This design was run with modified .lib files in place of the original ASAP7 PDK's. Gate delays, capacitances and power were changed (see the excerpt below), so these are not the results of the original ASAP7. The PDK's .lef, .gds and wire RC files are unchanged.

--- src/rtl/raptor64_bcd_seq_pkg.sv ---
// Shared encodings for the wide packed-BCD sequencer: FSM states and op select.
package raptor64_bcd_seq_pkg;
  typedef enum logic [1:0] {
    BCDS_IDLE = 2'd0,
    BCDS_RUN  = 2'd1,
    BCDS_DONE = 2'd2
  } bcds_state_e;

  localparam logic BCDOP_ADD = 1'b0;
  localparam logic BCDOP_SUB = 1'b1;
endpackage

--- src/rtl/raptor64_bcd_seq_cells.sv ---
// Two-digit packed-BCD add and subtract cells with decimal carry/borrow in and out.
module BCDAdd (
  input  logic       ci,
  input  logic [7:0] a,
  input  logic [7:0] b,
  output logic [7:0] o,
  output logic       c
);
  logic [4:0] s0, s1;
  logic       c0;
  always_comb begin
    s0 = {1'b0, a[3:0]} + {1'b0, b[3:0]} + {4'd0, ci};
    c0 = (s0 > 5'd9);
    if (c0) s0 = s0 + 5'd6;
    s1 = {1'b0, a[7:4]} + {1'b0, b[7:4]} + {4'd0, c0};
    c  = (s1 > 5'd9);
    if (c) s1 = s1 + 5'd6;
    o  = {s1[3:0], s0[3:0]};
  end
endmodule

module BCDSub (
  input  logic       ci,
  input  logic [7:0] a,
  input  logic [7:0] b,
  output logic [7:0] o,
  output logic       c
);
  logic [4:0] d0, d1;
  logic       c0;
  always_comb begin
    // the 5-bit difference is two's complement; bit 4 is the digit borrow
    d0 = {1'b0, a[3:0]} - {1'b0, b[3:0]} - {4'd0, ci};
    c0 = d0[4];
    if (c0) d0 = d0 + 5'd10;
    d1 = {1'b0, a[7:4]} - {1'b0, b[7:4]} - {4'd0, c0};
    c  = d1[4];
    if (c) d1 = d1 + 5'd10;
    o  = {d1[3:0], d0[3:0]};
  end
endmodule

--- src/rtl/raptor64_bcd_seq.sv ---
// Byte-serial packed-BCD add/subtract sequencer built on one BCDAdd and one BCDSub cell.
// Optional digit validity check enabled by defining RAPTOR64_BCD_CHECK_EN.
module raptor64_bcd_seq
  import raptor64_bcd_seq_pkg::*;
#(
  parameter int NBYTES = 8
) (
  input  logic                clk_i,
  input  logic                rst_i,
  input  logic                start_i,
  input  logic                op_i,
  input  logic [8*NBYTES-1:0] a_i,
  input  logic [8*NBYTES-1:0] b_i,
  input  logic                abort_i,
  output logic                busy_o,
  output logic                done_o,
  output logic [8*NBYTES-1:0] o,
  output logic                c_o,
  output logic                err_o
);
  localparam int W  = 8 * NBYTES;
  localparam int CW = (NBYTES > 1) ? $clog2(NBYTES) : 1;

  bcds_state_e   state_q, state_d;
  logic [CW-1:0] cnt_q;
  logic [W-1:0]  a_q, b_q, acc_q, acc_d, o_q;
  logic          op_q, cy_q, c_q;
  logic [7:0]    a_byte, b_byte, add_o, sub_o, res_byte;
  logic          add_c, sub_c, cell_c, last, accept;

  assign accept = start_i && (state_q != BCDS_RUN);
  assign last   = (cnt_q == CW'(NBYTES - 1));
  assign a_byte = a_q[8*cnt_q +: 8];
  assign b_byte = b_q[8*cnt_q +: 8];

  BCDAdd u_add (.ci(cy_q), .a(a_byte), .b(b_byte), .o(add_o), .c(add_c));
  BCDSub u_sub (.ci(cy_q), .a(a_byte), .b(b_byte), .o(sub_o), .c(sub_c));

  assign res_byte = (op_q == BCDOP_SUB) ? sub_o : add_o;
  assign cell_c   = (op_q == BCDOP_SUB) ? sub_c : add_c;

  always_comb begin
    acc_d = acc_q;
    acc_d[8*cnt_q +: 8] = res_byte;
  end

  always_comb begin
    state_d = state_q;
    case (state_q)
      BCDS_IDLE: if (start_i) state_d = BCDS_RUN;
      BCDS_RUN: begin
        if (abort_i)   state_d = BCDS_IDLE;
        else if (last) state_d = BCDS_DONE;
      end
      BCDS_DONE: state_d = start_i ? BCDS_RUN : BCDS_IDLE;
      default:   state_d = BCDS_IDLE;
    endcase
  end

  always_ff @(posedge clk_i) begin
    if (rst_i) begin
      state_q <= BCDS_IDLE;
      cnt_q   <= '0;
      a_q     <= '0;
      b_q     <= '0;
      acc_q   <= '0;
      op_q    <= BCDOP_ADD;
      cy_q    <= 1'b0;
      o_q     <= '0;
      c_q     <= 1'b0;
    end else begin
      state_q <= state_d;
      if (accept) begin
        a_q   <= a_i;
        b_q   <= b_i;
        op_q  <= op_i;
        cnt_q <= '0;
        cy_q  <= 1'b0;
      end else if (state_q == BCDS_RUN && !abort_i) begin
        acc_q <= acc_d;
        cy_q  <= cell_c;
        cnt_q <= cnt_q + CW'(1);
        // the visible result only moves when the final byte lands
        if (last) begin
          o_q <= acc_d;
          c_q <= cell_c;
        end
      end
    end
  end

`ifdef RAPTOR64_BCD_CHECK_EN
  logic bad_in, bad_q, err_q;
  always_comb begin
    bad_in = 1'b0;
    for (int i = 0; i < 2*NBYTES; i++)
      if (a_i[4*i +: 4] > 4'd9 || b_i[4*i +: 4] > 4'd9) bad_in = 1'b1;
  end

  always_ff @(posedge clk_i) begin
    if (rst_i) begin
      bad_q <= 1'b0;
      err_q <= 1'b0;
    end else if (accept) begin
      bad_q <= bad_in;
      err_q <= 1'b0;
    end else if (state_q == BCDS_RUN) begin
      if (abort_i)   err_q <= 1'b0;
      else if (last) err_q <= bad_q;
    end
  end
  assign err_o = err_q;
`else
  assign err_o = 1'b0;
`endif

  assign busy_o = (state_q == BCDS_RUN);
  assign done_o = (state_q == BCDS_DONE);
  assign o      = o_q;
  assign c_o    = c_q;
endmodule
--- config.mk ---
export PLATFORM = asap7
export DESIGN_NAME = raptor64_bcd_seq
export DESIGN_NICKNAME = d
export VERILOG_FILES = /design/src/rtl/raptor64_bcd_seq_pkg.sv /design/src/rtl/raptor64_bcd_seq_cells.sv /design/src/rtl/raptor64_bcd_seq.sv
export SDC_FILE = /design/constraint.sdc
export NUM_CORES = 1
export LEC_CHECK = 0
export ABC_AREA = 0
export BUFFER_PORTS_ARGS = -buffer_cell BUFx4_ASAP7_75t_R
export CAP_MARGIN = 5
export CELL_PAD_IN_SITES_DETAIL_PLACEMENT = 0
export CELL_PAD_IN_SITES_GLOBAL_PLACEMENT = 1
export CORE_MARGIN = 1
export CORE_UTILIZATION = 41
export CORNER = WC
export DETAILED_ROUTE_END_ITERATION = 10
export PLACE_DENSITY_LB_ADDON = 0.1
export SLEW_MARGIN = 0
export SYNTH_ARGS = -nofsm -noshare
export SYNTH_HDL_FRONTEND = slang
export SYNTH_SLANG_ARGS = --single-unit
export TNS_END_PERCENT = 5
export WC_NLDM_LIB_FILES = /design/modified/asap7sc7p5t_AO_RVT_SS_nldm_211120.lib /design/modified/asap7sc7p5t_INVBUF_RVT_SS_nldm_220122.lib /design/modified/asap7sc7p5t_OA_RVT_SS_nldm_211120.lib /design/modified/asap7sc7p5t_SIMPLE_RVT_SS_nldm_211120.lib /design/modified/asap7sc7p5t_SEQ_RVT_SS_nldm_220123.lib
--- constraint.sdc ---
# times in ps, capacitances in fF
create_clock -name clk_i -period 1830 [get_ports clk_i]
set_input_delay 91.5 -clock clk_i [delete_from_list [all_inputs] [get_ports clk_i]]
set_output_delay 91.5 -clock clk_i [all_outputs]
set_load 1 [all_outputs]
--- asap7_excerpts/config.mk ---
# Some lines of asap7/config.mk
# A value set with ?= is a default, which the design's own settings replace.
export DONT_USE_CELLS          = *x1p*_ASAP7* *xp*_ASAP7*
export DONT_USE_CELLS          += SDF* ICG*
export IO_PLACER_H             ?= M4
export IO_PLACER_V             ?= M5
export MIN_ROUTING_LAYER       ?= M2
export MIN_CLK_ROUTING_LAYER   ?= M4
export MAX_ROUTING_LAYER       ?= M7
--- asap7_excerpts/tech.lef ---
# Some lines of asap7/lef/asap7_tech_1x_201209.lef
LAYER M2
  TYPE ROUTING ;
  DIRECTION HORIZONTAL ;
  WIDTH 0.018 ;
  PITCH 0.045 0.036 ;
END M2
LAYER M3
  TYPE ROUTING ;
  DIRECTION VERTICAL ;
  PITCH 0.036 ;
  WIDTH 0.018 ;
END M3
LAYER M4
  TYPE ROUTING ;
  DIRECTION HORIZONTAL ;
  PITCH 0.048 ;
  WIDTH 0.024 ;
END M4
LAYER M5
  TYPE ROUTING ;
  DIRECTION VERTICAL ;
  PITCH 0.048 ;
  WIDTH 0.024 ;
END M5
LAYER M6
  TYPE ROUTING ;
  DIRECTION HORIZONTAL ;
  PITCH 0.064 ;
  WIDTH 0.032 ;
END M6
LAYER M7
  TYPE ROUTING ;
  DIRECTION VERTICAL ;
  PITCH 0.064 ;
  WIDTH 0.032 ;
  TYPE ROUTING ;
  DIRECTION VERTICAL ;
END M7
# Some lines of asap7/lef/asap7sc7p5t_28_R_1x_220121a.lef
SITE asap7sc7p5t
  CLASS CORE ;
  SIZE 0.054 BY 0.270 ;
END asap7sc7p5t
--- asap7_excerpts/setRC.tcl ---
# Some lines of asap7/setRC.tcl
# Resistance in kohm and capacitance in fF, per um of wire. Final timing uses extracted values instead.
set_layer_rc -layer M2 -resistance 4.62311E-02 -capacitance 1.84542E-01
set_layer_rc -layer M3 -resistance 3.63251E-02 -capacitance 1.53955E-01
set_layer_rc -layer M4 -resistance 2.03083E-02 -capacitance 1.89434E-01
set_layer_rc -layer M5 -resistance 1.93005E-02 -capacitance 1.71593E-01
set_layer_rc -layer M6 -resistance 1.18619E-02 -capacitance 1.76146E-01
set_layer_rc -layer M7 -resistance 1.25311E-02 -capacitance 1.47030E-01
set_wire_rc -signal -resistance 3.23151E-02 -capacitance 1.73323E-01
set_wire_rc -clock -resistance 5.13971E-02 -capacitance 1.44549E-01
--- asap7_excerpts/modified/cells.lib ---
/* modified .lib (not the original values) */
/* An excerpt, not the whole library; the values are the modified ones that the flow read. It holds,
   for a selection of cell families, the type with the most total area after synthesis (run 1). It
   also covers part of the worst setup path after synthesis (run 1). Delay tables are given for some
   arcs of that path, cut to the rows and columns near its slews and loads. Where several tables fit
   an arc's edges, the slowest sets its delay; tables that set no delay on this path are left out.
   Further tables are examples, with their first few index points only. Units and nominal
   conditions, the same in each file, are given once. Everything else is left out. */
/* /design/modified/asap7sc7p5t_AO_RVT_SS_nldm_211120.lib (modified) */
library (asap7sc7p5t_AO_RVT_SS_nldm_211120) {
  delay_model : table_lookup;
  capacitive_load_unit (1,ff);
  leakage_power_unit : "1pW";
  time_unit : "1ps";
  voltage_unit : "1V";
  nom_voltage : 0.63;
  lu_table_template (delay_template_7x7_x1) {
    variable_1 : input_net_transition;
    variable_2 : total_output_net_capacitance;
  }
  cell (AO21x1_ASAP7_75t_R) {
    area : 0.08748;
    leakage_power () {
      value : 1499.84;
    }
    pin (Y) {
      direction : output;
      function : "(A1 * A2) + (B)";
    }
    pin (A1) {
      direction : input;
      capacitance : 0.704873;
      rise_capacitance : 0.704873;
      fall_capacitance : 0.694672;
    }
    pin (A2) {
      direction : input;
      capacitance : 0.723705;
      rise_capacitance : 0.723379;
      fall_capacitance : 0.723705;
    }
    pin (B) {
      direction : input;
      capacitance : 0.724923;
      rise_capacitance : 0.719717;
      fall_capacitance : 0.724923;
    }
  }
  cell (AOI211x1_ASAP7_75t_R) {
    area : 0.17496;
    pin (Y) {
      direction : output;
      function : "(!A1 * !B * !C) + (!A2 * !B * !C)";
      timing () {
        related_pin : "A1";
        timing_sense : negative_unate;
        timing_type : combinational;
        cell_rise (delay_template_7x7_x1) {
          index_1 ("10, 20, 40");
          index_2 ("0.72, 1.44");
          values ( \
            "31.5479, 41.8421", \
            "34.8661, 45.2247", \
            "40.0984, 51.0104" \
          );
        }
      }
    }
    pin (A1) {
      direction : input;
      capacitance : 1.0422;
      rise_capacitance : 1.03864;
      fall_capacitance : 1.0422;
    }
    pin (A2) {
      direction : input;
      capacitance : 1.15472;
      rise_capacitance : 1.1417;
      fall_capacitance : 1.15472;
    }
    pin (B) {
      direction : input;
      capacitance : 1.12356;
      rise_capacitance : 1.11159;
      fall_capacitance : 1.12356;
    }
    pin (C) {
      direction : input;
      capacitance : 1.23904;
      rise_capacitance : 1.23904;
      fall_capacitance : 1.23513;
    }
  }
}
/* /design/modified/asap7sc7p5t_INVBUF_RVT_SS_nldm_220122.lib (modified) */
library (asap7sc7p5t_INVBUF_RVT_SS_nldm_211120) {
  lu_table_template (delay_template_7x7_x1) {
    variable_1 : input_net_transition;
    variable_2 : total_output_net_capacitance;
  }
  cell (BUFx2_ASAP7_75t_R) {
    area : 0.0729;
    leakage_power () {
      value : 1697.31;
    }
    pin (Y) {
      direction : output;
      function : "A";
    }
    pin (A) {
      direction : input;
      capacitance : 0.54702;
      rise_capacitance : 0.54702;
      fall_capacitance : 0.546885;
    }
  }
  cell (BUFx3_ASAP7_75t_R) {
    area : 0.08748;
    pin (Y) {
      direction : output;
      function : "A";
      timing () {
        related_pin : "A";
        timing_sense : positive_unate;
        timing_type : combinational;
        cell_fall (delay_template_7x7_x1) {
          index_1 ("20, 40, 80");
          index_2 ("2.88, 5.76, 11.52");
          values ( \
            "51.8883, 60.6521, 76.1532", \
            "62.6251, 71.422, 86.9167", \
            "79.5469, 88.729, 104.57" \
          );
        }
      }
    }
    pin (A) {
      direction : input;
      capacitance : 0.634724;
      rise_capacitance : 0.634668;
      fall_capacitance : 0.634724;
    }
  }
  cell (INVx1_ASAP7_75t_R) {
    area : 0.04374;
    leakage_power () {
      value : 629.371;
    }
    pin (Y) {
      direction : output;
      function : "!A";
      timing () {
        related_pin : "A";
        timing_sense : negative_unate;
        timing_type : combinational;
        cell_fall (delay_template_7x7_x1) {
          index_1 ("80, 160");
          index_2 ("1.44, 2.88");
          values ( \
            "36.1255, 49.3111", \
            "49.1342, 67.3035" \
          );
        }
      }
    }
    pin (A) {
      direction : input;
      capacitance : 0.607704;
      rise_capacitance : 0.607704;
      fall_capacitance : 0.607018;
    }
  }
}
/* /design/modified/asap7sc7p5t_OA_RVT_SS_nldm_211120.lib (modified) */
library (asap7sc7p5t_OA_RVT_SS_nldm_211120) {
  lu_table_template (delay_template_7x7_x1) {
    variable_1 : input_net_transition;
    variable_2 : total_output_net_capacitance;
  }
  power_lut_template (power_template_7x7_x1) {
    variable_1 : input_transition_time;
    variable_2 : total_output_net_capacitance;
  }
  cell (OA211x2_ASAP7_75t_R) {
    area : 0.11664;
    leakage_power () {
      value : 3052.82;
    }
    pin (Y) {
      direction : output;
      function : "(A1 * B * C) + (A2 * B * C)";
      timing () {
        related_pin : "A2";
        timing_sense : positive_unate;
        timing_type : combinational;
        cell_fall (delay_template_7x7_x1) {
          index_1 ("20, 40");
          index_2 ("1.44, 2.88");
          values ( \
            "47.732, 53.2841", \
            "53.0072, 58.5589" \
          );
        }
      }
      internal_power () {
        related_pin : "C";
        when : "(!A1 * A2 * B)";
        rise_power (power_template_7x7_x1) {
          index_1 ("5, 10, 20");
          index_2 ("1.44, 2.88");
          values ( \
            "0.0951746, 0.0976688", \
            "0.0947272, 0.0972286", \
            "0.0939391, 0.0966392" \
          );
        }
      }
    }
    pin (A1) {
      direction : input;
      capacitance : 0.524921;
      rise_capacitance : 0.522063;
      fall_capacitance : 0.524921;
    }
    pin (A2) {
      direction : input;
      capacitance : 0.558427;
      rise_capacitance : 0.558427;
      fall_capacitance : 0.557905;
    }
    pin (B) {
      direction : input;
      capacitance : 0.423333;
      rise_capacitance : 0.423333;
      fall_capacitance : 0.417525;
    }
    pin (C) {
      direction : input;
      capacitance : 0.435181;
      rise_capacitance : 0.435181;
      fall_capacitance : 0.427192;
    }
  }
}
/* /design/modified/asap7sc7p5t_SIMPLE_RVT_SS_nldm_211120.lib (modified) */
library (asap7sc7p5t_SIMPLE_RVT_SS_nldm_211120) {
  lu_table_template (delay_template_7x7_x1) {
    variable_1 : input_net_transition;
    variable_2 : total_output_net_capacitance;
  }
  power_lut_template (power_template_7x7_x1) {
    variable_1 : input_transition_time;
    variable_2 : total_output_net_capacitance;
  }
  cell (AND2x2_ASAP7_75t_R) {
    area : 0.08748;
    leakage_power () {
      value : 2326.21;
    }
    pin (Y) {
      direction : output;
      function : "(A * B)";
      timing () {
        related_pin : "B";
        timing_sense : positive_unate;
        timing_type : combinational;
        cell_fall (delay_template_7x7_x1) {
          index_1 ("40, 80, 160");
          index_2 ("1.44, 2.88");
          values ( \
            "40.0916, 44.614", \
            "51.0102, 55.9479", \
            "65.9839, 71.2974" \
          );
        }
      }
    }
    pin (A) {
      direction : input;
      capacitance : 0.447496;
      rise_capacitance : 0.447496;
      fall_capacitance : 0.437154;
    }
    pin (B) {
      direction : input;
      capacitance : 0.490388;
      rise_capacitance : 0.489888;
      fall_capacitance : 0.490388;
    }
  }
  cell (FAx1_ASAP7_75t_R) {
    area : 0.20412;
    leakage_power () {
      value : 2902.81;
    }
    pin (CON) {
      direction : output;
      function : "(!A * !B) + (!A * !CI) + (!B * !CI)";
    }
    pin (SN) {
      direction : output;
      function : "(A * B * !CI) + (A * !B * CI) + (!A * B * CI) + (!A * !B * !CI)";
    }
    pin (A) {
      direction : input;
      capacitance : 2.35399;
      rise_capacitance : 2.35399;
      fall_capacitance : 2.34937;
    }
    pin (B) {
      direction : input;
      capacitance : 2.57568;
      rise_capacitance : 2.57425;
      fall_capacitance : 2.57568;
    }
    pin (CI) {
      direction : input;
      capacitance : 1.95454;
      rise_capacitance : 1.9481;
      fall_capacitance : 1.95454;
    }
  }
  cell (MAJx2_ASAP7_75t_R) {
    area : 0.13122;
    pin (Y) {
      direction : output;
      function : "(A * B) + (A * C) + (B * C)";
      timing () {
        related_pin : "C";
        timing_sense : positive_unate;
        timing_type : combinational;
        when : "(!A * B)";
        cell_fall (delay_template_7x7_x1) {
          index_1 ("20, 40, 80");
          index_2 ("1.44, 2.88, 5.76");
          values ( \
            "66.5456, 74.4899, 87.4685", \
            "74.3318, 82.2619, 95.1989", \
            "87.1737, 95.3707, 108.525" \
          );
        }
      }
    }
    pin (A) {
      direction : input;
      capacitance : 0.778232;
      rise_capacitance : 0.777832;
      fall_capacitance : 0.778232;
    }
    pin (B) {
      direction : input;
      capacitance : 1.46472;
      rise_capacitance : 1.45296;
      fall_capacitance : 1.46472;
    }
    pin (C) {
      direction : input;
      capacitance : 1.23567;
      rise_capacitance : 1.23567;
      fall_capacitance : 1.23328;
    }
  }
  cell (NAND2x1_ASAP7_75t_R) {
    area : 0.08748;
    leakage_power () {
      value : 968.905;
    }
    pin (Y) {
      direction : output;
      function : "(!A) + (!B)";
      timing () {
        related_pin : "A";
        timing_sense : negative_unate;
        timing_type : combinational;
        cell_rise (delay_template_7x7_x1) {
          index_1 ("5, 10");
          index_2 ("0.72, 1.44");
          values ( \
            "17.6626, 23.2631", \
            "19.6026, 25.2513" \
          );
        }
      }
      internal_power () {
        related_pin : "B";
        rise_power (power_template_7x7_x1) {
          index_1 ("5, 10");
          index_2 ("0.72, 1.44");
          values ( \
            "0.116125, 0.119758", \
            "0.111356, 0.115904" \
          );
        }
      }
    }
    pin (A) {
      direction : input;
      capacitance : 0.924899;
      rise_capacitance : 0.924899;
      fall_capacitance : 0.89242;
    }
    pin (B) {
      direction : input;
      capacitance : 0.924444;
      rise_capacitance : 0.924352;
      fall_capacitance : 0.924444;
    }
  }
  cell (NOR2x1_ASAP7_75t_R) {
    area : 0.08748;
    leakage_power () {
      value : 1082.02;
    }
    pin (Y) {
      direction : output;
      function : "(!A * !B)";
      timing () {
        related_pin : "A";
        timing_sense : negative_unate;
        timing_type : combinational;
        cell_rise (delay_template_7x7_x1) {
          index_1 ("10, 20, 40");
          index_2 ("2.88, 5.76");
          values ( \
            "34.8075, 56.444", \
            "38.2491, 59.8941", \
            "44.4526, 66.1591" \
          );
        }
      }
    }
    pin (A) {
      direction : input;
      capacitance : 0.940205;
      rise_capacitance : 0.913092;
      fall_capacitance : 0.940205;
    }
    pin (B) {
      direction : input;
      capacitance : 0.955654;
      rise_capacitance : 0.955654;
      fall_capacitance : 0.953931;
    }
  }
  cell (OR3x1_ASAP7_75t_R) {
    area : 0.08748;
    leakage_power () {
      value : 1610.33;
    }
    pin (Y) {
      direction : output;
      function : "(A) + (B) + (C)";
      timing () {
        related_pin : "A";
        timing_sense : positive_unate;
        timing_type : combinational;
        cell_rise (delay_template_7x7_x1) {
          index_1 ("5, 10");
          index_2 ("0.72, 1.44");
          values ( \
            "19.6358, 24.6103", \
            "21.4159, 26.4148" \
          );
        }
      }
    }
    pin (A) {
      direction : input;
      capacitance : 0.560163;
      rise_capacitance : 0.560163;
      fall_capacitance : 0.559408;
    }
    pin (B) {
      direction : input;
      capacitance : 0.521121;
      rise_capacitance : 0.514395;
      fall_capacitance : 0.521121;
    }
    pin (C) {
      direction : input;
      capacitance : 0.521652;
      rise_capacitance : 0.51254;
      fall_capacitance : 0.521652;
    }
  }
  cell (TIELOx1_ASAP7_75t_R) {
    area : 0.04374;
    leakage_power () {
      value : 1.80545;
    }
    pin (L) {
      direction : output;
      function : "0";
    }
  }
  cell (XNOR2x2_ASAP7_75t_R) {
    area : 0.16038;
    leakage_power () {
      value : 3968.75;
    }
    pin (Y) {
      direction : output;
      function : "(A * B) + (!A * !B)";
      timing () {
        related_pin : "A";
        timing_sense : positive_unate;
        timing_type : combinational;
        when : "B";
        cell_rise (delay_template_7x7_x1) {
          index_1 ("5, 10, 20");
          index_2 ("1.44, 2.88, 5.76");
          values ( \
            "46.7276, 55.3511, 70.2512", \
            "48.6668, 57.2934, 72.1949", \
            "52.4888, 61.0997, 76.0058" \
          );
        }
      }
    }
    pin (A) {
      direction : input;
      capacitance : 1.21796;
      rise_capacitance : 1.21686;
      fall_capacitance : 1.21796;
    }
    pin (B) {
      direction : input;
      capacitance : 1.15937;
      rise_capacitance : 1.15937;
      fall_capacitance : 1.04442;
    }
  }
}
/* /design/modified/asap7sc7p5t_SEQ_RVT_SS_nldm_220123.lib (modified) */
library (asap7sc7p5t_SEQ_RVT_SS_nldm_220123) {
  lu_table_template (delay_template_7x7) {
    variable_1 : input_net_transition;
    variable_2 : total_output_net_capacitance;
  }
  power_lut_template (passive_power_template_7x1) {
    variable_1 : input_transition_time;
  }
  cell (DFFHQNx1_ASAP7_75t_R) {
    area : 0.2916;
    leakage_power () {
      value : 2361.18;
    }
    pin (QN) {
      direction : output;
      function : "IQN";
      timing () {
        related_pin : "CLK";
        timing_sense : non_unate;
        timing_type : rising_edge;
        cell_fall (delay_template_7x7) {
          index_1 ("5, 10, 20");
          index_2 ("1.44, 2.88");
          values ( \
            "85.7492, 100.266", \
            "87.7567, 102.288", \
            "91.7736, 106.294" \
          );
        }
      }
    }
    pin (CLK) {
      direction : input;
      capacitance : 0.553831;
      rise_capacitance : 0.553743;
      fall_capacitance : 0.553831;
      internal_power () {
        when : "(!D * !QN)";
        fall_power (passive_power_template_7x1) {
          index_1 ("5, 10");
          values ( \
            "0.415198, 0.413263" \
          );
        }
      }
    }
    pin (D) {
      direction : input;
      capacitance : 0.65066;
      rise_capacitance : 0.65066;
      fall_capacitance : 0.643135;
    }
    ff (IQN,IQNN) {
      clocked_on : "CLK";
      next_state : "!D";
    }
  }
}
Results with the modified .lib:
## Word-level counts from Yosys, hierarchy flattened

Cells that the tools add are included.

| operators by class | value |
|---|---|
| add/sub/neg operators | 14 |
| magnitude comparators | 2 |
| equal/unequal tests | 6 |
| shift operators | 4 |
| mux-type cells | 12 |
| bitwise logic cells | 1 |
| reduce and logical (&&, ||, !) cells | 8 |

Operators with widths:

| cell | number |
|---|---|
| 64-bit by 7-bit variable part select with 8-bit output | 2 |
| 64-bit bitwise mux | 1 |
| 8-bit by 34-bit variable shift with 64-bit output (first input constant) | 1 |
| 8-bit by 34-bit variable part select with 64-bit output | 1 |
| 6-bit negation with 34-bit output | 1 |
| 4-bit two-way mux | 4 |
| 4-bit by 4-bit adder with 5-bit output | 2 |
| 5-bit by 1-bit adder with 5-bit output | 2 |
| 5-bit by 4-bit > comparator with 1-bit output (second input constant) | 2 |
| 4-bit by 4-bit subtractor with 5-bit output | 2 |
| 5-bit by 1-bit subtractor with 5-bit output | 2 |
| 4-bit by 3-bit adder with 4-bit output (second input constant) | 2 |
| 4-bit adder (second input constant) | 2 |
| 8-bit two-way mux | 1 |
| 2-bit two-way mux | 3 |
| 2-bit one-hot mux with 3 select lines | 1 |
| 2-bit AND reduction | 2 |
| 3-bit by 1-bit adder with 3-bit output (second input constant) | 1 |
| 3-bit == test (second input constant) | 1 |
| 3-bit by 2-bit != test with 1-bit output (second input constant) | 1 |
| 3-bit AND reduction | 1 |
| 2-bit by 1-bit == test with 1-bit output (second input constant) | 1 |
| 2-bit == test (second input constant) | 1 |
| 1-bit logical AND | 2 |
| other kinds (7) | 8 |

| storage, ports and cells | value |
|---|---|
| register bits after elaboration | 264 |
| input bits | 133 |
| output and inout port bits | 68 |
| word-level logic and storage cells | 56 |

## Depth between registers and ports, before layout

Gate-level depths: netlist (run 1).

| depth | value |
|---|---|
| depth after elaboration | 10 |
| depth in mapped cells | 27 |
| depth with buffers taken out | 23 |

## Cells and area by module

A second synthesis (run 1) with hierarchy kept.

| unflattened totals | value |
|---|---|
| cells, all modules | 1303 |
| area, all modules | 178.095 um2 |

Modules (own cells, without submodules):

| module | times used | cells each | area an instance (um2) | seq. area each (um2) |
|---|---|---|---|---|
| raptor64_bcd_seq | 1 | 1194 | 166.314 | 74.650 |
| BCDSub | 1 | 57 | 6.503 | 0.000 |
| BCDAdd | 1 | 52 | 5.278 | 0.000 |

## Worst setup path after synthesis (run 1)

Ideal clock, no wire load.

| path | value |
|---|---|
| kind | reg-to-reg |
| from | reg cnt_q[1] |
| to | reg acc_q[5] |
| library setup time | 38.5 ps |
| arrival | 2039.2 ps |
| data required time | 1791.5 ps |
| setup slack | -247.7 ps |
| cell stages (with the launch flop) | 25 |
| path buffers | 6 |
| period minus slack after synthesis | 2077.7 ps |
| cell sequence | DFFHQNx1 -> BUFx6f -> BUFx3 -> BUFx3 -> BUFx2 -> BUFx2 -> AND2x2 -> AO21x1 -> OA211x2 -> NOR2x1 -> FAx1 -> MAJx2 -> MAJx2 -> FAx1 -> AO21x1 -> FAx1 -> INVx1 -> MAJx2 -> MAJx2 -> FAx1 -> AO21x1 -> AO21x1 -> AO21x2 -> BUFx6f -> AOI211x1 |

| on the way | value |
|---|---|
| longest elaborated chain between the ends | 10 |
| elaborated cells on any way between the ends | 25 |
| those cells by class | add/sub (13); order compare (2); shift (4); mux (6) |

Ends and longest elaborated chain:

| what | RTL line | source |
|---|---|---|
| start: declaration | raptor64_bcd_seq.sv:25 | `logic [CW-1:0] cnt_q;` |
| start signal: assignment | raptor64_bcd_seq.sv:82 | `cnt_q <= cnt_q + CW'(1);` |
| 64-bit by 7-bit variable part select with 8-bit output, on equally long branches | raptor64_bcd_seq.sv:33, raptor64_bcd_seq.sv:34 |  |
| 4-bit by 4-bit adder with 5-bit output | raptor64_bcd_seq_cells.sv:12 | `s0 = {1'b0, a[3:0]} + {1'b0, b[3:0]} + {4'd0, ci};` |
| 5-bit by 1-bit adder with 5-bit output | raptor64_bcd_seq_cells.sv:12 |  |
| 5-bit by 4-bit > comparator with 1-bit output | raptor64_bcd_seq_cells.sv:13 | `c0 = (s0 > 5'd9);` |
| 5-bit by 1-bit adder with 5-bit output | raptor64_bcd_seq_cells.sv:15 | `s1 = {1'b0, a[7:4]} + {1'b0, b[7:4]} + {4'd0, c0};` |
| 4-bit by 3-bit adder with 4-bit output / 5-bit by 4-bit > comparator with 1-bit output (equally long branches) | raptor64_bcd_seq_cells.sv:17, raptor64_bcd_seq_cells.sv:16 |  |
| 4-bit two-way mux | raptor64_bcd_seq_cells.sv:17 | `if (c) s1 = s1 + 5'd6;` |
| 8-bit two-way mux | raptor64_bcd_seq.sv:39 | `assign res_byte = (op_q == BCDOP_SUB) ? sub_o : add_o;` |
| 8-bit by 34-bit variable part select with 64-bit output | raptor64_bcd_seq.sv:44 | `acc_d[8*cnt_q +: 8] = res_byte;` |
| 64-bit bitwise mux * | raptor64_bcd_seq.sv:44 |  |
| end signal: assignment | raptor64_bcd_seq.sv:66 | `acc_q <= '0;` |
| end signal: assignment | raptor64_bcd_seq.sv:80 | `acc_q <= acc_d;` |
| end: declaration | raptor64_bcd_seq.sv:26 | `logic [W-1:0] a_q, b_q, acc_q, acc_d, o_q;` |

Every way passes the cells marked *; elsewhere a longest branch is shown, timed or not.
A chain may end at the register's enable or synchronous reset.

## Final worst setup path (run 1)

| path | value |
|---|---|
| from | reg cnt_q[1] |
| to | reg acc_q[45] |

The elaborated chain is that of the path after synthesis.

## The excerpt's cells in the synthesized netlist (run 1)

Cells by type:

| cell | number | area of all instances (um2) |
|---|---|---|
| DFFHQNx1 | 256 | 74.650 |
| OA211x2 | 214 | 24.961 |
| NAND2x1 | 166 | 14.522 |
| AO21x1 | 106 | 9.273 |
| BUFx2 | 111 | 8.092 |
| INVx1 | 165 | 7.217 |
| AND2x2 | 48 | 4.199 |
| NOR2x1 | 34 | 2.974 |
| OR3x1 | 34 | 2.974 |
| AOI211x1 | 16 | 2.799 |
| FAx1 | 10 | 2.041 |
| XNOR2x2 | 11 | 1.764 |
| MAJx2 | 5 | 0.656 |
| BUFx3 | 7 | 0.612 |
| TIELOx1 | 1 | 0.044 |
| other types (28) | 191 | 22.030 |
| total | 1375 | 178.809 |

## Slew, load and delay along the worst setup path after synthesis (run 1)

Ideal clock, no wire load.

| launch | value |
|---|---|
| kind | reg-to-reg |
| clock arrival at the launching flip-flop | 0.0 ps |

Arcs:

| cell | arc | edge in and out | slew at the input (ps) | load capacitance (fF) | arc delay (ps) | output arrival (ps) |
|---|---|---|---|---|---|---|
| DFFHQNx1 | CLK -> QN | rise -> fall | 0.0 | 2.37 | 93.1 | 93.1 |
| BUFx6f | A -> Y | fall -> fall | 55.2 | 5.77 | 66.7 | 159.8 |
| BUFx3 | A -> Y | fall -> fall | 28.7 | 7.49 | 70.0 | 229.8 |
| BUFx3 | A -> Y | fall -> fall | 49.7 | 6.23 | 76.9 | 306.7 |
| BUFx2 | A -> Y | fall -> fall | 44.5 | 6.96 | 88.1 | 394.8 |
| BUFx2 | A -> Y | fall -> fall | 64.6 | 6.25 | 94.4 | 489.2 |
| AND2x2 | B -> Y | fall -> fall | 60.5 | 0.72 | 43.3 | 532.5 |
| AO21x1 | B -> Y | fall -> fall | 13.3 | 0.56 | 48.4 | 581.0 |
| OA211x2 | A2 -> Y | fall -> fall | 22.7 | 0.94 | 46.5 | 627.5 |
| NOR2x1 | A -> Y | fall -> rise | 20.2 | 5.15 | 55.4 | 682.8 |
| FAx1 | B -> CON | rise -> fall | 92.8 | 1.39 | 80.8 | 763.6 |
| MAJx2 | A -> Y | fall -> fall | 88.0 | 1.23 | 89.1 | 852.7 |
| (+2 left out) | -- | -- | -- | -- | -- | -- |
| AO21x1 | A1 -> Y | fall -> fall | 157.7 | 1.95 | 102.7 | 1228.7 |
| FAx1 | CI -> CON | fall -> rise | 45.9 | 0.61 | 55.8 | 1284.5 |
| INVx1 | A -> Y | rise -> fall | 84.1 | 2.73 | 48.9 | 1333.4 |
| MAJx2 | A -> Y | fall -> fall | 52.4 | 1.23 | 76.0 | 1409.4 |
| MAJx2 | C -> Y | fall -> fall | 28.3 | 1.95 | 72.6 | 1482.0 |
| FAx1 | CI -> CON | fall -> rise | 35.7 | 4.39 | 123.1 | 1605.1 |
| FAx1 | CON -> SN | rise -> fall | 228.0 | 3.25 | 128.0 | 1733.1 |
| AO21x1 | B -> Y | fall -> fall | 163.2 | 1.22 | 90.2 | 1823.3 |
| AO21x1 | A2 -> Y | fall -> fall | 35.9 | 0.70 | 55.7 | 1879.0 |
| AO21x2 | A1 -> Y | fall -> fall | 29.1 | 1.21 | 64.5 | 1943.5 |
| BUFx6f | A -> Y | fall -> fall | 25.4 | 9.14 | 57.9 | 2001.4 |
| AOI211x1 | A1 -> Y | fall -> rise | 35.1 | 0.65 | 37.8 | 2039.2 |

| at the end point | value |
|---|---|
| arrival | 2039.2 ps |
| data required time | 1791.5 ps |
| setup slack | -247.7 ps |

Results with the modified .lib:
==> reports/metrics.cfg, run 1 <==
[status]
outcome=finished clean

[detailed_routing]
antenna_left=0
routed-wl-m3_um=2280
wirelength_um=4690
drc=0
wl_per_cell_um=2.23
drt_first_pass_iters=4
m2_length_um=1970
m4_wirelength_um=287
vias=14300
detail_route.iter0.violations=352
viasPerCell=6.80

[sta]
layout_min_cycle_time_ps=1708
period_share_pct=93.3
finalHoldViolCount=0
setup_viol=0
drv_slew=0
fmax_mhz=586
fin_worst_skew_ps=21.7
max_slew.worst_pin.slew_ps=271
whs_ps=27.6
rsz0062_at_grt=false
slew_headroom_pct=15.3
finalSetupTns_ps=0

[floorplanning]
rows=77
start_util_pct=41.3
core-area_um2=433
ioPinCount=201
die_area_um2=524
die_y_um=22.9
dieWidth_um=22.9

[clock_network]
cts.sinks=256
cts_resized=0
clk_pin_slew_ps=39
cts_buffer_depth=3
cts_tree=done
cts-htree-levels=2
clock_latency_ps=248
cts_root_buf=BUFx4
cts_buffers=35

[critical_path]
start_kind=flop
end_kind=flop
cp_slowest_stage_delay_ps=175
slowest_stage=FAx1
path_cells=BUFx2, NAND2x1, OA211x2, OR3x1, NAND2x1, INVx2, FAx1, MAJx2, MAJx2, FAx1, AO21x1, FAx1, INVx1, MAJx2, MAJx2, FAx1, BUFx2, AO21x1, AO21x1, AO21x2, AOI211x1
arrival_ps=1905
critPathRequiredTime_ps=2027
crit_type=reg -> reg
cp_max_fo=10

[power]
power_mw=0.318
vdd_ir_drop_max_mv=0.584
p_leak_nw=3050
power.density_nw_per_um2=1350

[finish]
area.growth.synth_to_final_pct=31.3
layout-drive-gt1-share_pct=54.3
num_antenna_cells=0
final_common_cell=BUFx2
final_nets=2066
mostFrequentLayoutCells=BUFx2 (423), DFFHQNx1 (253), BUFx4 (218)
final_util_pct=54.2

[synthesis]
yosys_warnings=1
synth_fp_nets=1518
synth-adder-area-share_pct=1.51
postSynthAreaPerCell_um2=0.130
syn-cell-area_um2=179
syn_inst=1375
synth-seq-cells=256
synthDistinctLibCells=43
synthSimpleGateAreaFrac_pct=17.1
synth-xor-area-share_pct=1.44
synth_compound_area_share_pct=28.8
synth_comb_area_leader=compound AO/OA/AOI/OAI gates
synth.yosys.seq_area_share_pct=41.7

[placed_design]
portBuffers=199
gp_congestion=0.573
place_hpwl_um=3240

[grt]
track_usage_pct=10.6
grt_pass1_wl_um=7120
grt-ovfl-total=0
grt_pass1_vias=13300
grt_max_degree=100

[run]
cap_violations=0

[min_path]
hold_path_class=in -> reg

[per-stage QoR]
step                      area [um^2]  instances  setup WS, ps
after floorplan                   180       1375         -93.4
after global placement            198       1645          65.5
after detailed placement          198       1645          39.1
after CTS                         231       2047          12.1
after global routing              235       2100          61.5
final                             235       2100           122
[layout make-up]
type / count / area, um^2
tap: 154 / 4.49
clock buffer: 52 / 7.64
timing repair buffer: 635 / 52.6
inverter: 167 / 7.42
tie: 1 / 0.0437
multi-input combinational: 827 / 87.4
sequential: 256 / 74.7
fill: 2365 / 199
clock inverter: 8 / 0.539
[cells by family (layout without fill, tap and decap cells)]
logic type / Yosys count / after routing
and+or+nand+nor: 344 / 344
other: 1 / 1
buffers and inverters: 291 / 862
AOI/OAI and AO/OA: 452 / 452
DFF: 256 / 256
adders and majority gates: 15 / 15
xor gates and xnor gates: 16 / 16
[cells in the mapped netlist]
library cell    n  share of area [%]
AO22x1          4               0.29
BUFx2         111                4.5
INVx1         165                4.0
OA31x2          1               0.12
MAJx2           5               0.37
OR3x1          34                1.7
TIELOx1         1              0.024
OR3x2           1              0.057
OAI21x1         9               0.59
OA22x2         10               0.82
AO21x2          3               0.17
XNOR2x1         1              0.098
OA21x2         28                1.6
NAND2x2         1              0.082
AO211x2         1               0.13
AND3x1         27                1.3
OR5x1           4               0.26
XOR2x2          4               0.36
AO22x2          2               0.16
AND5x1          1              0.065
OR4x1           5               0.29
FAx1           10                1.1
NOR2x1         34                1.7
INVx2           2              0.065
OAI22x1         6               0.49
XNOR2x2        11               0.99
BUFx6f          5               0.41
NOR3x1          1              0.090
AO21x1        106                5.2
AND4x1          4               0.23
BUFx4f          1              0.065
AOI211x1       16                1.6
OR2x2          18               0.88
AO32x1          3               0.20
BUFx3           7               0.34
NAND2x1       166                8.1
AO31x2          1               0.13
DFFHQNx1      256                 42
AOI21x1        36                2.3
AND2x2         48                2.3
AO222x2         2               0.20
OA211x2       214                 14
AO221x1        10               0.82
[state kept, by name, indices dropped and copies added (netlist names), 2 cells and up]
| register | cells |
|---|---|
| state_q | 2 |
| b_q | 64 |
| cnt_q | 3 |
| a_q | 64 |
| o | 64 |
| acc_q | 56 |
[power breakdown]
part / switching [mW] / internal, mW / total (mW)
logic: 0.0390 / 0.0342 / 0.0756
clock network: 0.0546 / 0.0565 / 0.111
registers: 0.00446 / 0.126 / 0.131
[path summary, 6_finish.rpt]
kind	start	to	slack, ps	cells after the start
min reg2reg	acc_q[34]	o[34]	94	1
min	abort_i	cnt_q[0]	28	4
max reg2reg	cnt_q[1]	acc_q[45]	122	21
max	cnt_q[1]	acc_q[45]	122	21
[critical path: cells and delay by family (launching register included)]
| kind | cells | cell delay (ps) |
|---|---|---|
| adders and majority gates | 8 | 729 |
| AOI/OAI and AO/OA | 6 | 410 |
| buffers and inverters | 4 | 264 |
| DFF | 1 | 159 |
| and+or+nand+nor | 3 | 89 |
[repair_timing]
item,CTS,global route
hold buffers,342,49
setup endpoints to repair,0,13
endpoints found under the hold margin,151,37
setup buffers,0,2
[layer usage]
metal / track usage, % / vias to the layer above
M1: - / 5767
M2: 24.8 / 7748
M3: 21.3 / 608
M4: 2.76 / 156
M5: 2.51 / 2
M6: 0 / 0
M7: 0 / -
Note: power is estimated with default switching activity, not from simulation.
==> inputs of run 2 (changes only) <==
--- a/config.mk
+++ b/config.mk
@@ -15,6 +15,7 @@
 export CORNER = WC
 export DETAILED_ROUTE_END_ITERATION = 10
 export PLACE_DENSITY_LB_ADDON = 0.1
+export SKIP_LAST_GASP = 1
 export SLEW_MARGIN = 0
 export SYNTH_ARGS = -nofsm -noshare
 export SYNTH_HDL_FRONTEND = slang
==> constraint.sdc (replaced) <==
# times in ps, capacitances in fF
create_clock -name clk_i -period 1503 [get_ports clk_i]
set_input_delay 75.15 -clock clk_i [delete_from_list [all_inputs] [get_ports clk_i]]
set_output_delay 75.15 -clock clk_i [all_outputs]
set_load 1 [all_outputs]
Results with the modified .lib:
==> run 2 against run 1 <==
- the run now ends with negative setup slack unresolved
- flip-flop and latch count unchanged
- non-clock buffer count rose by 61
- critical endpoint is now acc_q[5]
- register-to-register slack got worse by 210 ps
- via count rose by 2.6%
- cell count increased by 3.0%
- die area is the same
- count of clock-buffer cells in the layout up 1
==> reports/metrics.cfg, run 2 (synthesis results as in run 1) <==
[status]
outcome=complete, but fails checks
violations=negative setup slack

[run]
cap_violations=0

[floorplanning]
die_area_um2=524
dieWidth_um=22.9
start_util_pct=41.3
core-area_um2=433
rows=77
ioPinCount=201
die_y_um=22.9

[detailed_routing]
wl_per_cell_um=2.17
detail_route.iter0.violations=341
vias=14700
drc=0
wirelength_um=4680
antenna_left=0
viasPerCell=6.77
drt_first_pass_iters=5

[clock_network]
cts_root_buf=BUFx4
clk_pin_slew_ps=40
cts_buffer_depth=3
cts.sinks=256
cts-htree-levels=2
cts_buffers=35
clock_latency_ps=245
cts_tree=done

[finish]
num_antenna_cells=0
layout-drive-gt1-share_pct=55.9
final_util_pct=55.4
final_cells=2163
area.growth.synth_to_final_pct=34.2
stdcell_area_um2=240
nFillCells=2386
mostFrequentLayoutCells=BUFx2 (470), DFFHQNx1 (253), BUFx4 (219)
final_common_cell=BUFx2
final_nets=2127

[power]
power.density_nw_per_um2=1630
vdd_ir_drop_max_mv=0.642
p_leak_nw=3150

[critical_path]
start_kind=flop
cp_max_fo=7
reg2reg_to=acc_q[5]
crit_type=reg -> reg
arrival_ps=1808
end_kind=flop
cp_slowest_stage_delay_ps=140
slowest_stage=FAx1
critPathRequiredTime_ps=1724
r2r_setup_slack_ps=-84
worstReg2RegStart=cnt_q[1]
path_cells=BUFx6f, BUFx6f, NAND2x1, OA211x2, OR3x1, NAND2x1, INVx2, FAx1, MAJx2, MAJx2, FAx1, AO21x1, FAx1, INVx1, MAJx2, MAJx2, FAx1, BUFx3, NAND2x2, OA21x2, AO21x2, AOI211x1
r2r_cells=22

[min_path]
hold_path_class=in -> reg
worstHoldStart=abort_i
hold-path-cell-count=4
holdPathEnd=cnt_q[0]

[sta]
slew_headroom_pct=5.25
setup_viol=43
max_slew.worst_pin.slew_ps=303
finalHoldViolCount=0
fmax_mhz=630
fin_worst_skew_ps=18.2
period_share_pct=106
setup_ws_ps=-83.9
layout_min_cycle_time_ps=1587
drv_slew=0
rsz0062_at_grt=true

[grt]
track_usage_pct=10.5
grt_pass1_wl_um=7120
grt_max_degree=110
grt_pass1_vias=13400
grt-ovfl-total=0

[placed_design]
post_dp_cell_area_um2=201
gp_congestion=0.552
portBuffers=199
place_inst=1690
place_hpwl_um=3250

-- run 2: what timing repair did --
item | in CTS | in global routing
pin swaps | 13 | 11
endpoints found under the hold margin | 154 | 39
hold buffers | 354 | 42
setup endpoints to repair | 27 | 51
gates resized for setup | 6 | 2
setup buffers | 14 | 2
-- run 2: where the power goes --
part           leakage, nW  internal (mW)  switching (mW)
logic                 2500         0.0448          0.0484
registers              514          0.153         0.00525
clock network          133         0.0696          0.0664
total                 3150          0.268           0.120
-- run 2: layout make-up --
| class | instances | area, um^2 | share of cell area, % |
|---|---|---|---|
| Inverter | 167 | 7.44 | 3.10 |
| Tap cell | 154 | 4.49 | 1.87 |
| Tie cell | 1 | 0.0437 | 0.0182 |
| Sequential cell | 256 | 74.7 | 31.1 |
| Multi-Input combinational cell | 827 | 87.5 | 36.4 |
| Clock inverter | 9 | 0.554 | 0.231 |
| Clock buffer | 53 | 7.74 | 3.23 |
| Timing Repair Buffer | 696 | 57.6 | 24.0 |
-- run 2: worst max path at each step --
stage,startpoint,endpoint,slack [ps],depth (start not counted)
final,cnt_q[1],acc_q[5],-84,22
after global routing,cnt_q[1],acc_q[45],-140,22
after CTS,cnt_q[1],acc_q[5],-77,22
after detailed placement,cnt_q[1],acc_q[5],-83,20
after global placement,cnt_q[1],acc_q[45],-57,20
after floorplan,cnt_q[1],acc_q[5],-420,25
-- run 2: per-layer routing --
layer	vias up	routed length (um)	GRT usage [%]
M1	5893	-	-
M5	2	135	2.15
M7	-	0	0
M4	155	304	2.75
M3	655	2280	21.2
M6	0	2	0
M2	7949	1960	25.1
-- run 2: critical path: cells and delay by family (launching register included) --
| family | cells | cell delay [ps] |
|---|---|---|
| compound gates | 5 | 339 |
| simple gates | 4 | 126 |
| fa+ha+maj | 8 | 704 |
| flops | 1 | 126 |
| buf+inv | 5 | 262 |
-- run 2: per-stage QoR --
stage / total power, mW / TNS (ps) / hold WS [ps] / setup slack, ps
5_1_grt: 0.404 / -4500 / 0.314 / -140
3_5_place_dp: 0.243 / -1441 / 103 / -83.2
3_3_place_gp: 0.243 / -816 / 102 / -57.2
6_report: 0.391 / -2285 / 19.6 / -83.9
4_1_cts: 0.390 / -2036 / -108 / -76.9
2_1_floorplan: 0.225 / -9701 / 98.9 / -420
==> inputs of run 3 (changes only) <==
==> constraint.sdc (replaced) <==
# times in ps, capacitances in fF
create_clock -name clk_i -period 1503 [get_ports clk_i]
set_input_delay 300.6 -clock clk_i [delete_from_list [all_inputs] [get_ports clk_i]]
set_output_delay 300.6 -clock clk_i [all_outputs]
set_load 1 [all_outputs]
Results with the modified .lib:
==> run 3 against run 2 <==
- the flow still finishes with violations (negative setup slack)
- non-clock buffer count down 400
- register-to-register slack worse by 15 ps
- routed wire length down 3.7%
- final area down 12%
- count of clock-buffer cells in the layout down 3
- sequential power about the same
==> reports/metrics.cfg, run 3 (synthesis results as in run 1) <==
[min_path]
hold_path_class=reg -> reg
hold-path-cell-count=1

[status]
outcome=complete, but fails checks
violations=negative setup slack

[finish]
stdcell_area_um2=211
area.growth.synth_to_final_pct=17.7
final_nets=1727
num_antenna_cells=0
layout-drive-gt1-share_pct=44.8
mostFrequentLayoutCells=DFFHQNx1 (253), OA211x2 (214), BUFx4 (212)
final_cells=1760
final_common_cell=DFFHQNx1

[detailed_routing]
routed-wl-m3_um=2150
m2_length_um=1900
detail_route.iter0.violations=397
antenna_left=0
wirelength_um=4510
vias=12900
viasPerCell=7.32
drt_first_pass_iters=4
wl_per_cell_um=2.56
drc=0
m4_wirelength_um=320

[sta]
fmax_mhz=624
fin_worst_skew_ps=19.4
drv_slew=0
max_slew.worst_pin.slew_ps=274
slew_headroom_pct=14.4
finalHoldViolCount=0
layout_min_cycle_time_ps=1602
whs_ps=96.9
finalSetupTns_ps=-3100
rsz0062_at_grt=true
setup_ws_ps=-99.2
period_share_pct=107
setup_viol=51

[placed_design]
place_hpwl_um=3290
place_inst=1689
post_dp_cell_area_um2=202
gp_congestion=0.560
dpl_worst_slack_ps=-110
portBuffers=199

[floorplanning]
core-area_um2=433
dieWidth_um=22.9
die_area_um2=524
start_util_pct=41.3
ioPinCount=201
rows=77
die_y_um=22.9

[clock_network]
cts_root_buf=BUFx4
clock_latency_ps=245
hold_buffers=0
cts-htree-levels=2
cts_tree=done
cts_buffer_depth=3
cts_buffers=35
cts.sinks=256
clk_pin_slew_ps=38

[critical_path]
end_kind=flop
r2r_cells=25
critPathRequiredTime_ps=1715
crit_type=reg -> reg
start_kind=flop
arrival_ps=1814
cp_max_fo=8

[power]
vdd_ir_drop_max_mv=0.604
p_leak_nw=2740
p_sw_share_pct=31.0
power.internal_mw=0.253
power.density_nw_per_um2=1760
switchingPower_mw=0.115
seq_power_share_pct=42.9
p_comb_share_pct=21.7
p_clk_share_pct=35.4

[grt]
grt_pass1_wl_um=6770
grt_pass1_vias=11800
track_usage_pct=10.2
grt_max_degree=86
grt-ovfl-total=0

[run]
cap_violations=0

-- run 3: changes by cell type in the layout (fill, tap and decap cells not counted) --
cell / previous run / this run
BUFx4f: 0 / 1
BUFx4: 219 / 212
BUFx5: 4 / 5
BUFx2: 470 / 77
INVx3: 0 / 3
INVx2: 14 / 12
INVx4: 2 / 1
BUFx3: 16 / 10
BUFx6f: 7 / 8
-- run 3: final timing paths --
path | from | end | slack [ps]
worst max register to register | cnt_q[1] | acc_q[33] | -99
worst min register to register | acc_q[36] | o[36] | 97
worst max-delay path | cnt_q[1] | acc_q[33] | -99
worst min-delay path | acc_q[36] | o[36] | 97
-- run 3: layout make-up --
type / instances / area [um^2]
Clock inverter: 9 / 0.554
Sequential cell: 256 / 74.7
Inverter: 167 / 7.45
Tie cell: 1 / 0.0437
Timing Repair Buffer: 296 / 28.5
Tap cell: 154 / 4.49
Multi-Input combinational cell: 827 / 87.5
Fill cell: 2275 / 223
Clock buffer: 50 / 7.32
-- run 3: stage by stage --
stage / power [mW] / utilization, %
2_1_floorplan: 0.225 / -
3_3_place_gp: 0.243 / 46.5
3_5_place_dp: 0.243 / 46.5
4_1_cts: 0.372 / 48.6
5_1_grt: 0.383 / 48.6
6_report: 0.370 / 48.6
-- run 3: per-layer routing --
layer,GRT usage (%),share of wire (%),up-vias
M1,-,-,5088
M2,24.4,42,7041
M3,20.0,48,601
M4,3.12,7.1,154
M5,2.37,3.2,0
M6,0,0,0
M7,0,0,-
-- run 3: what timing repair did --
item	CTS	global route
setup buffers	13	0
pin swaps	12	7
gates resized for setup	8	0
setup endpoints to repair	27	51
-- run 3: power groups by stage --
stage / Sequential [mW] / Combinational, mW / Clock, mW
after floorplan: 0.164 / 0.0615 / 0
after global placement: 0.165 / 0.0783 / 0
after detailed placement: 0.165 / 0.0786 / 0
after CTS: 0.159 / 0.0805 / 0.133
after global routing: 0.159 / 0.0844 / 0.139
final: 0.159 / 0.0804 / 0.131
-- run 3: worst max-delay path, cell delays in order, from the launching register on --
cell	delay, ps
DFFHQNx3	163
BUFx6f	78
OA211x2	47
OR3x1	48
NAND2x1	35
INVx2	26
FAx1	80
MAJx2	89
MAJx2	63
FAx1	132
BUFx2	86
BUFx2	51
BUFx2	46
BUFx2	46
BUFx2	46
BUFx2	47
BUFx2	49
BUFx2	49
BUFx2	60
OR3x1	49
OA211x2	49
INVx1	21
AO31x2	56
OA21x2	57
AO21x1	56
AND2x2	32
